## config.mk

```make
export PLATFORM = asap7
export DESIGN_NAME = frame_buffer_writer
export DESIGN_NICKNAME = d
export VERILOG_FILES = /design/src/rtl/frame_buffer_writer.sv
export SDC_FILE = /design/constraint.sdc
export NUM_CORES = 2
export LEC_CHECK = 0
export ABC_AREA = 1
export BUFFER_PORTS_ARGS = -buffer_cell BUFx3_ASAP7_75t_R
export CAP_MARGIN = 10
export CORE_ASPECT_RATIO = 1.2
export CORE_MARGIN = 1
export CORE_UTILIZATION = 55
export CORNER = TC
export DETAILED_ROUTE_END_ITERATION = 16
export HOLD_SLACK_MARGIN = 8.0
export PLACE_DENSITY = 0.73
export SYNTH_ARGS = -nofsm -noshare
export SYNTH_HDL_FRONTEND = slang
export SYNTH_SLANG_ARGS = --single-unit
```

## constraint.sdc

```tcl
# times in ps, capacitances in fF
create_clock -name clk -period 545 [get_ports clk]
set_clock_uncertainty 5 [all_clocks]
set_input_delay 27.25 -clock clk [delete_from_list [all_inputs] [get_ports clk]]
set_output_delay 27.25 -clock clk [all_outputs]
set_load 5 [all_outputs]
```

## src/rtl/frame_buffer_writer.sv

```systemverilog
// Packs a pixel stream into AXI write bursts across a rotating set of frame buffers.
// Optional statistics counters are enabled by defining FRAME_BUFFER_WRITER_STATS_EN.
module frame_buffer_writer #(
  parameter int unsigned DATA_W       = 64,
  parameter int unsigned PIX_W        = 16,
  parameter int unsigned BURST_LEN    = 16,
  parameter int unsigned FRAME_PIXELS = 76800,
  parameter int unsigned NUM_BUFS     = 3,
  parameter logic [31:0] BASE_ADDR    = 32'h1000_0000,
  parameter logic [31:0] BUF_STRIDE   = 32'h0010_0000
) (
  input  logic                  clk,
  input  logic                  rst_n,
  input  logic [PIX_W-1:0]      s_data,
  input  logic                  s_valid,
  output logic                  s_ready,
  input  logic                  s_sof,
  output logic [31:0]           awaddr,
  output logic                  awvalid,
  input  logic                  awready,
  output logic [7:0]            awlen,
  output logic [2:0]            awsize,
  output logic [1:0]            awburst,
  output logic [DATA_W-1:0]     wdata,
  output logic                  wvalid,
  input  logic                  wready,
  output logic                  wlast,
  output logic [DATA_W/8-1:0]   wstrb,
  input  logic                  bvalid,
  output logic                  bready,
  input  logic [1:0]            rd_busy_idx,
  output logic [1:0]            done_idx,
  output logic                  done_pulse,
  output logic [15:0]           frame_cnt,
  output logic [15:0]           drop_cnt
);

  localparam int unsigned PPB         = DATA_W / PIX_W;
  localparam int unsigned STRB_W      = DATA_W / 8;
  localparam int unsigned DEPTH       = 2 * BURST_LEN;
  localparam int unsigned BURSTS      = FRAME_PIXELS / (PPB * BURST_LEN);
  localparam int unsigned PTR_W       = $clog2(DEPTH);
  localparam int unsigned CNT_W       = $clog2(DEPTH + 1);
  localparam int unsigned LANE_W      = (PPB > 1) ? $clog2(PPB) : 1;
  localparam int unsigned PIXC_W      = $clog2(FRAME_PIXELS + 1);
  localparam int unsigned BNO_W       = (BURSTS > 1) ? $clog2(BURSTS) : 1;
  localparam logic [31:0] BURST_BYTES = 32'(BURST_LEN * STRB_W);

  if (!(DATA_W == 32 || DATA_W == 64 || DATA_W == 128)) begin : g_bad_data_w
    $error("DATA_W must be 32, 64 or 128");
  end
  if (PIX_W == 0 || (DATA_W % PIX_W) != 0) begin : g_bad_pix_w
    $error("DATA_W must be an integer multiple of PIX_W");
  end
  if (BURST_LEN < 1 || BURST_LEN > 256) begin : g_bad_burst
    $error("BURST_LEN must be 1..256");
  end
  if (FRAME_PIXELS == 0 || (FRAME_PIXELS % (PPB * BURST_LEN)) != 0) begin : g_bad_frame
    $error("FRAME_PIXELS must be a multiple of PPB*BURST_LEN");
  end
  if (NUM_BUFS < 2 || NUM_BUFS > 4) begin : g_bad_bufs
    $error("NUM_BUFS must be 2..4");
  end
  if (BASE_ADDR[11:0] != 12'h000 || BUF_STRIDE[11:0] != 12'h000) begin : g_bad_align
    $error("BASE_ADDR and BUF_STRIDE must be 4 KB aligned");
  end

  typedef enum logic [2:0] {ST_IDLE, ST_ADDR, ST_DATA, ST_RESP, ST_FLUSH} state_t;

  state_t               state_q, state_d;
  logic [DATA_W-1:0]    mem_q [DEPTH];
  logic [PTR_W-1:0]     wr_ptr_q, wr_ptr_d, rd_ptr_q, rd_ptr_d;
  logic [CNT_W-1:0]     count_q, count_d;
  logic [DATA_W-1:0]    pack_q, pack_d, push_data;
  logic [LANE_W-1:0]    lane_q, lane_d;
  logic [PIXC_W-1:0]    pix_cnt_q, pix_cnt_d;
  logic                 flush_pend_q, flush_pend_d;
  logic [PIX_W-1:0]     hold_q, hold_d;
  logic [7:0]           beat_q, beat_d;
  logic [BNO_W-1:0]     burst_no_q, burst_no_d;
  logic [1:0]           wr_idx_q, wr_idx_d;
  logic [1:0]           done_idx_q, done_idx_d;
  logic                 done_pulse_q, done_pulse_d;
  logic                 accept, frame_full, short_sof, push, pop, clear;

  function automatic logic [1:0] next_idx(input logic [1:0] cur, input logic [1:0] busy);
    logic [1:0] n;
    n = (cur == 2'(NUM_BUFS - 1)) ? 2'd0 : cur + 2'd1;
    if (NUM_BUFS > 2 && n == busy) n = (n == 2'(NUM_BUFS - 1)) ? 2'd0 : n + 2'd1;
    return n;
  endfunction

  function automatic logic [PTR_W-1:0] ptr_inc(input logic [PTR_W-1:0] p);
    return (p == PTR_W'(DEPTH - 1)) ? '0 : p + 1'b1;
  endfunction

  // Input stalls while a short-frame restart is pending so no new-frame beat lands in the FIFO before it is flushed.
  assign s_ready    = rst_n && (count_q != CNT_W'(DEPTH)) && (state_q != ST_FLUSH) && !flush_pend_q;
  assign accept     = s_valid && s_ready;
  assign frame_full = (pix_cnt_q == PIXC_W'(FRAME_PIXELS));
  assign short_sof  = accept && s_sof && (pix_cnt_q != '0) && !frame_full;

  always_comb begin
    pack_d       = pack_q;
    lane_d       = lane_q;
    pix_cnt_d    = pix_cnt_q;
    flush_pend_d = flush_pend_q;
    hold_d       = hold_q;
    push         = 1'b0;
    if (state_q == ST_FLUSH) begin
      // The sof pixel that caused the flush becomes lane 0 of the restarted frame.
      flush_pend_d           = 1'b0;
      pack_d                 = '0;
      pack_d[PIX_W-1:0]      = hold_q;
      pix_cnt_d              = PIXC_W'(1);
      lane_d                 = (PPB == 1) ? '0 : LANE_W'(1);
      push                   = (PPB == 1);
    end else if (short_sof) begin
      flush_pend_d = 1'b1;
      hold_d       = s_data;
    end else if (accept && (s_sof || !frame_full)) begin
      pack_d[lane_q*PIX_W +: PIX_W] = s_data;
      pix_cnt_d = (s_sof ? '0 : pix_cnt_q) + 1'b1;
      if (lane_q == LANE_W'(PPB - 1)) begin
        push   = 1'b1;
        lane_d = '0;
      end else begin
        lane_d = lane_q + 1'b1;
      end
    end
    push_data = pack_d;
  end

  always_comb begin
    state_d      = state_q;
    beat_d       = beat_q;
    burst_no_d   = burst_no_q;
    wr_idx_d     = wr_idx_q;
    done_idx_d   = done_idx_q;
    done_pulse_d = 1'b0;
    pop          = 1'b0;
    clear        = 1'b0;
    awvalid      = 1'b0;
    wvalid       = 1'b0;
    wlast        = 1'b0;
    bready       = 1'b0;
    case (state_q)
      ST_IDLE: begin
        if (flush_pend_q) state_d = ST_FLUSH;
        else if (count_q >= CNT_W'(BURST_LEN)) state_d = ST_ADDR;
      end
      ST_ADDR: begin
        awvalid = 1'b1;
        if (awready) begin
          state_d = ST_DATA;
          beat_d  = '0;
        end
      end
      ST_DATA: begin
        wvalid = 1'b1;
        wlast  = (beat_q == 8'(BURST_LEN - 1));
        if (wready) begin
          pop    = 1'b1;
          beat_d = beat_q + 1'b1;
          if (wlast) state_d = ST_RESP;
        end
      end
      ST_RESP: begin
        bready = 1'b1;
        if (bvalid) begin
          state_d = ST_IDLE;
          if (burst_no_q == BNO_W'(BURSTS - 1)) begin
            burst_no_d   = '0;
            done_idx_d   = wr_idx_q;
            done_pulse_d = 1'b1;
            wr_idx_d     = next_idx(wr_idx_q, rd_busy_idx);
          end else begin
            burst_no_d = burst_no_q + 1'b1;
          end
        end
      end
      ST_FLUSH: begin
        clear      = 1'b1;
        burst_no_d = '0;
        state_d    = ST_IDLE;
      end
      default: state_d = ST_IDLE;
    endcase
  end

  always_comb begin
    wr_ptr_d = wr_ptr_q;
    rd_ptr_d = rd_ptr_q;
    count_d  = count_q;
    if (clear) begin
      rd_ptr_d = '0;
      wr_ptr_d = push ? PTR_W'(1) : '0;
      count_d  = push ? CNT_W'(1) : '0;
    end else begin
      if (push) wr_ptr_d = ptr_inc(wr_ptr_q);
      if (pop)  rd_ptr_d = ptr_inc(rd_ptr_q);
      if (push && !pop)      count_d = count_q + 1'b1;
      else if (pop && !push) count_d = count_q - 1'b1;
    end
  end

  always_ff @(posedge clk) begin
    if (push) mem_q[clear ? '0 : wr_ptr_q] <= push_data;
  end

  always_ff @(posedge clk or negedge rst_n) begin
    if (!rst_n) begin
      state_q      <= ST_IDLE;
      wr_ptr_q     <= '0;
      rd_ptr_q     <= '0;
      count_q      <= '0;
      pack_q       <= '0;
      lane_q       <= '0;
      pix_cnt_q    <= '0;
      flush_pend_q <= 1'b0;
      hold_q       <= '0;
      beat_q       <= '0;
      burst_no_q   <= '0;
      wr_idx_q     <= '0;
      done_idx_q   <= '0;
      done_pulse_q <= 1'b0;
    end else begin
      state_q      <= state_d;
      wr_ptr_q     <= wr_ptr_d;
      rd_ptr_q     <= rd_ptr_d;
      count_q      <= count_d;
      pack_q       <= pack_d;
      lane_q       <= lane_d;
      pix_cnt_q    <= pix_cnt_d;
      flush_pend_q <= flush_pend_d;
      hold_q       <= hold_d;
      beat_q       <= beat_d;
      burst_no_q   <= burst_no_d;
      wr_idx_q     <= wr_idx_d;
      done_idx_q   <= done_idx_d;
      done_pulse_q <= done_pulse_d;
    end
  end

  assign awaddr     = BASE_ADDR + 32'(wr_idx_q) * BUF_STRIDE + 32'(burst_no_q) * BURST_BYTES;
  assign awlen      = 8'(BURST_LEN - 1);
  assign awsize     = 3'($clog2(STRB_W));
  assign awburst    = 2'b01;
  assign wdata      = mem_q[rd_ptr_q];
  assign wstrb      = '1;
  assign done_idx   = done_idx_q;
  assign done_pulse = done_pulse_q;

`ifdef FRAME_BUFFER_WRITER_STATS_EN
  logic [15:0] frame_cnt_q, frame_cnt_d, drop_cnt_q, drop_cnt_d;

  always_comb begin
    frame_cnt_d = frame_cnt_q;
    drop_cnt_d  = drop_cnt_q;
    if (done_pulse_d && frame_cnt_q != '1) frame_cnt_d = frame_cnt_q + 1'b1;
    if (short_sof && drop_cnt_q != '1)     drop_cnt_d  = drop_cnt_q + 1'b1;
  end

  always_ff @(posedge clk or negedge rst_n) begin
    if (!rst_n) begin
      frame_cnt_q <= '0;
      drop_cnt_q  <= '0;
    end else begin
      frame_cnt_q <= frame_cnt_d;
      drop_cnt_q  <= drop_cnt_d;
    end
  end

  assign frame_cnt = frame_cnt_q;
  assign drop_cnt  = drop_cnt_q;
`else
  assign frame_cnt = '0;
  assign drop_cnt  = '0;
`endif

endmodule

```

==> run summary <==
The sink count of the clock tree was 2191. TritonCTS built the clock tree. The synthesized design contains 2191 register bits. The tools report the total routed wirelength as 38310 um. For this run the aggregate overflow at the end of global routing stands at 0. The worst setup path is launched from a flip-flop.

Total power for the finished layout comes to 0.01722 W. In the routed layout, each cell is associated on average with a via count of 8.763. The worst setup path is captured at an output port. Setup repair after global routing could not meet its margin everywhere.

The actual slew at the worst max-slew pin works out to 555.4 ps. The final reports fail on max-slew violations, negative setup slack. After detailed routing, the number of remaining DRC violations is 0. The number of clock buffers added by TritonCTS is 111.

Setup violations remaining at the end of the flow were counted as 56. The cell type with the highest aggregate area in the netlist was DFFHQNx1. Row count: 208. The root buffer cell chosen for the clock tree is BUFx16f.

The final clock period utilization by the worst path is 123.2%. The most used flip-flop cell after synthesis is DFFHQNx1. Power spread over the standard cell area amounts to 11090 nW/um2. The via count of the first global-routing pass was 89.02k. Headroom to the max-slew limit came out at -73.57%. The area share of the largest cell type after synthesis came out at 41.09%. The start-to-end type of the worst setup path was reg2out. The floorplan step defined a die boundary enclosing 2853 um2.

The warning count from the yosys run was 1; the wire length of the first global-routing pass was 54110 um. Final critical delay including setup and external delays: 671.2 ps. Ranked by total cell area, the synthesized netlist is headed by DFFHQNx1 41%, AO21x1 15%, NOR2x1 12%, AOI21x1 5.6%, BUFx2 4.6%.

The first TritonRoute pass finished after 4 iterations. The repair_antennas step left the layout with diodes totalling 0. Across the VDD grid, the largest voltage drop is 5.846 mV. The area growth from synthesis to layout is 6.828%. The run gives 3 as the number of levels in the clock H-tree. The tools report the leakage power as 1496 nW. The maximum fanout count along the critical path is 120, and the fmax is 1490 MHz. In this run the tool buffered the top-level ports with 109 buffer cells. Entering global routing, the biggest net connects 120 pins.

In the final design database the tool counted 11.11k nets. The M3 routing resource usage after global routing was 32.84%; the final standard cell area without fillers was 1553 um2. Clock latency reported for the late side of the worst-skew pair: 119 ps.

Once placement finished, the instance area stood at 1450 um2. Data on the critical path arrives at its endpoint at 639 ps. For this configuration, the core starts out at a cell density of 55.21%. Summing over every cut layer, the via total after detailed routing is 102.5k.

Clock-pin slew was measured on the worst setup and hold paths at 19 ps. In the global route stage, M2 resource usage came out at 35.72%. The die is 48.93 um wide. Cells with a size suffix above 1 make up 18.19% of the layout.

The logs give 2642 for the violation count after the first detailed-route iteration and 3 for the maximum buffer depth of the clock tree. The required time of the critical path was 513 ps. The half-perimeter wire length after placement was 22120 um. After synthesis, the most frequently instantiated cells are 2478 x AO21x1, 2048 x DFFHQNx1, 1917 x NOR2x1, 923 x BUFx2, 796 x INVx1.

For this run, the register share of the synthesized area comes to 44.82%. The tool flagged a number of max-cap violations equal to 0. After technology mapping, the gate count stands at 11.13k. The final worst slack was -126.2 ps. In the post-synthesis netlist, the cell with the most instances is AO21x1. The core region is 2632 um2. The number of slew-limit violations in the final report was 111; the die boundary height was 58.31 um. The class of the most critical hold timing path was in2async. The logs give 0 for the final hold violation count and 0 for the remaining antenna violation count after routing.

After detailed routing, the average wire length per cell comes to 3.275 um. After synthesis the cells add up to 1453 um2. The M4 routing resource usage after global routing is 3.328%, and the routability congestion estimate is 0.5822.

M2 is the most crowded layer. The tools report the top-level I/O count as 182. The run gives 47 as the distinct cell type count of the synthesized netlist. In this run the mean area of a mapped cell was 0.1306 um2.

The global-route usage over all layers came out at 15.24%. The flow ran to the end, but the final reports show violations. The share of synthesized flip-flops with an asynchronous set or reset was 6.527%.
timing repair:
| action | CTS | global route |
|---|---|---|
| cloned | 26 | 25 |
| hold endpoints to repair | 977 | 0 |
| pin swaps | 32 | 70 |
| setup buffers | 27 | 47 |
| endpoints found under the setup margin | 81 | 284 |
| hold buffers | 133 | 0 |
state kept, by name, indices dropped and copies added, names as in the netlist, 3 cells and up:
register	count
wr_ptr_q	5
state_q	3
pix_cnt_q	17
count_q	6
hold_q	16
rd_ptr_q	5
pack_q	64
burst_no_q	11
beat_q	8
mem_q	2048
cells in the final DEF (no fill, tap or decap), types with 44 or more instances in the layout:
| cell | instances |
|---|---|
| BUFx24 | 132 |
| TIELOx1 | 56 |
| INVx1 | 790 |
| DFFASRHQNx1 | 143 |
| BUFx10 | 44 |
| DFFHQNx1 | 2048 |
| OAI21x1 | 141 |
| OA21x2 | 514 |
| AND2x2 | 228 |
| TIEHIx1 | 159 |
| AOI221x1 | 70 |
| AO21x1 | 2459 |
| NAND2x1 | 152 |
| BUFx2 | 153 |
| AOI21x1 | 692 |
| OR3x1 | 173 |
| BUFx3 | 310 |
| NOR2x1 | 1912 |
| OA211x2 | 208 |
| BUFx6f | 199 |
| AO221x1 | 240 |
cell families after synthesis:
family          synth area share [%]
fa+ha+maj                    0.01404
simple gates                   15.57
xor+xnor                      0.1214
compound gates                 31.06
flops                          44.82
buf+inv                        8.398
other cells                 0.006019
stage by stage:
step | setup slack, ps | setup TNS, ps | utilization [%] | hold WS, ps | instances
after CTS | -16.00 | -615.9 | 58.49 | 8.069 | 11630
after global placement | 9.146 | 0 | 55.08 | 51.22 | 11240
after detailed placement | 1.534 | 0 | 55.08 | 51.43 | 11240
after floorplan | 127.6 | 0 | - | 1.087 | 11340
final | -126.2 | -4557 | 58.98 | 17.36 | 11700
after global routing | -119.6 | -4447 | 58.98 | 20.11 | 11700
critical path, stage by stage, from the launching register on:
cell	delay, ps
DFFASRHQNx1	62
BUFx3	26
BUFx24	27
OR3x1	95
OA211x2	38
AO221x1	33
NAND2x1	16
AO21x2	29
BUFx6f	23
final cells by class:
cell class	instances	area [um2]
repair inverters	2	0.2041
fillers	12690	1080
clock buffers	187	62.65
multi-input cells	6996	680.5
tie cells	215	9.404
flip-flops and latches	2191	651.4
clock inverters	21	2.785
inverters	808	36.29
repair buffers	758	94.10
well taps	521	15.19
path summary, 6_finish.rpt:
check | from | end | slack [ps] | depth (start not counted)
worst max-delay path | rd_ptr_q[1] | wdata[48] | -126 | 8
max in group asynchronous | rst_n | pack_q[62] | 428 | 7
worst min register to register | beat_q[7] | beat_q[7] | 52 | 1
min in group clk | s_sof | pix_cnt_q[15] | 27 | 7
worst min-delay path | rst_n | pix_cnt_q[13] | 17 | 6
worst max register to register | state_q[2] | mem_q[4][61] | 6 | 14
report_power, final:
| part | switching [W] | internal (W) |
|---|---|---|
| Combinational | 0.00437 | 0.00344 |
| Sequential | 0.000120 | 0.00501 |
| Clock | 0.00170 | 0.00257 |
per-layer routing:
layer / wire (um) / up-vias
M7: 0 / -
M6: 25 / 0
M5: 769 / 20
M4: 5366 / 597
M3: 19340 / 7897
M2: 12820 / 57170
M1: - / 36840
No activity file was read; power rests on OpenSTA's default activity.
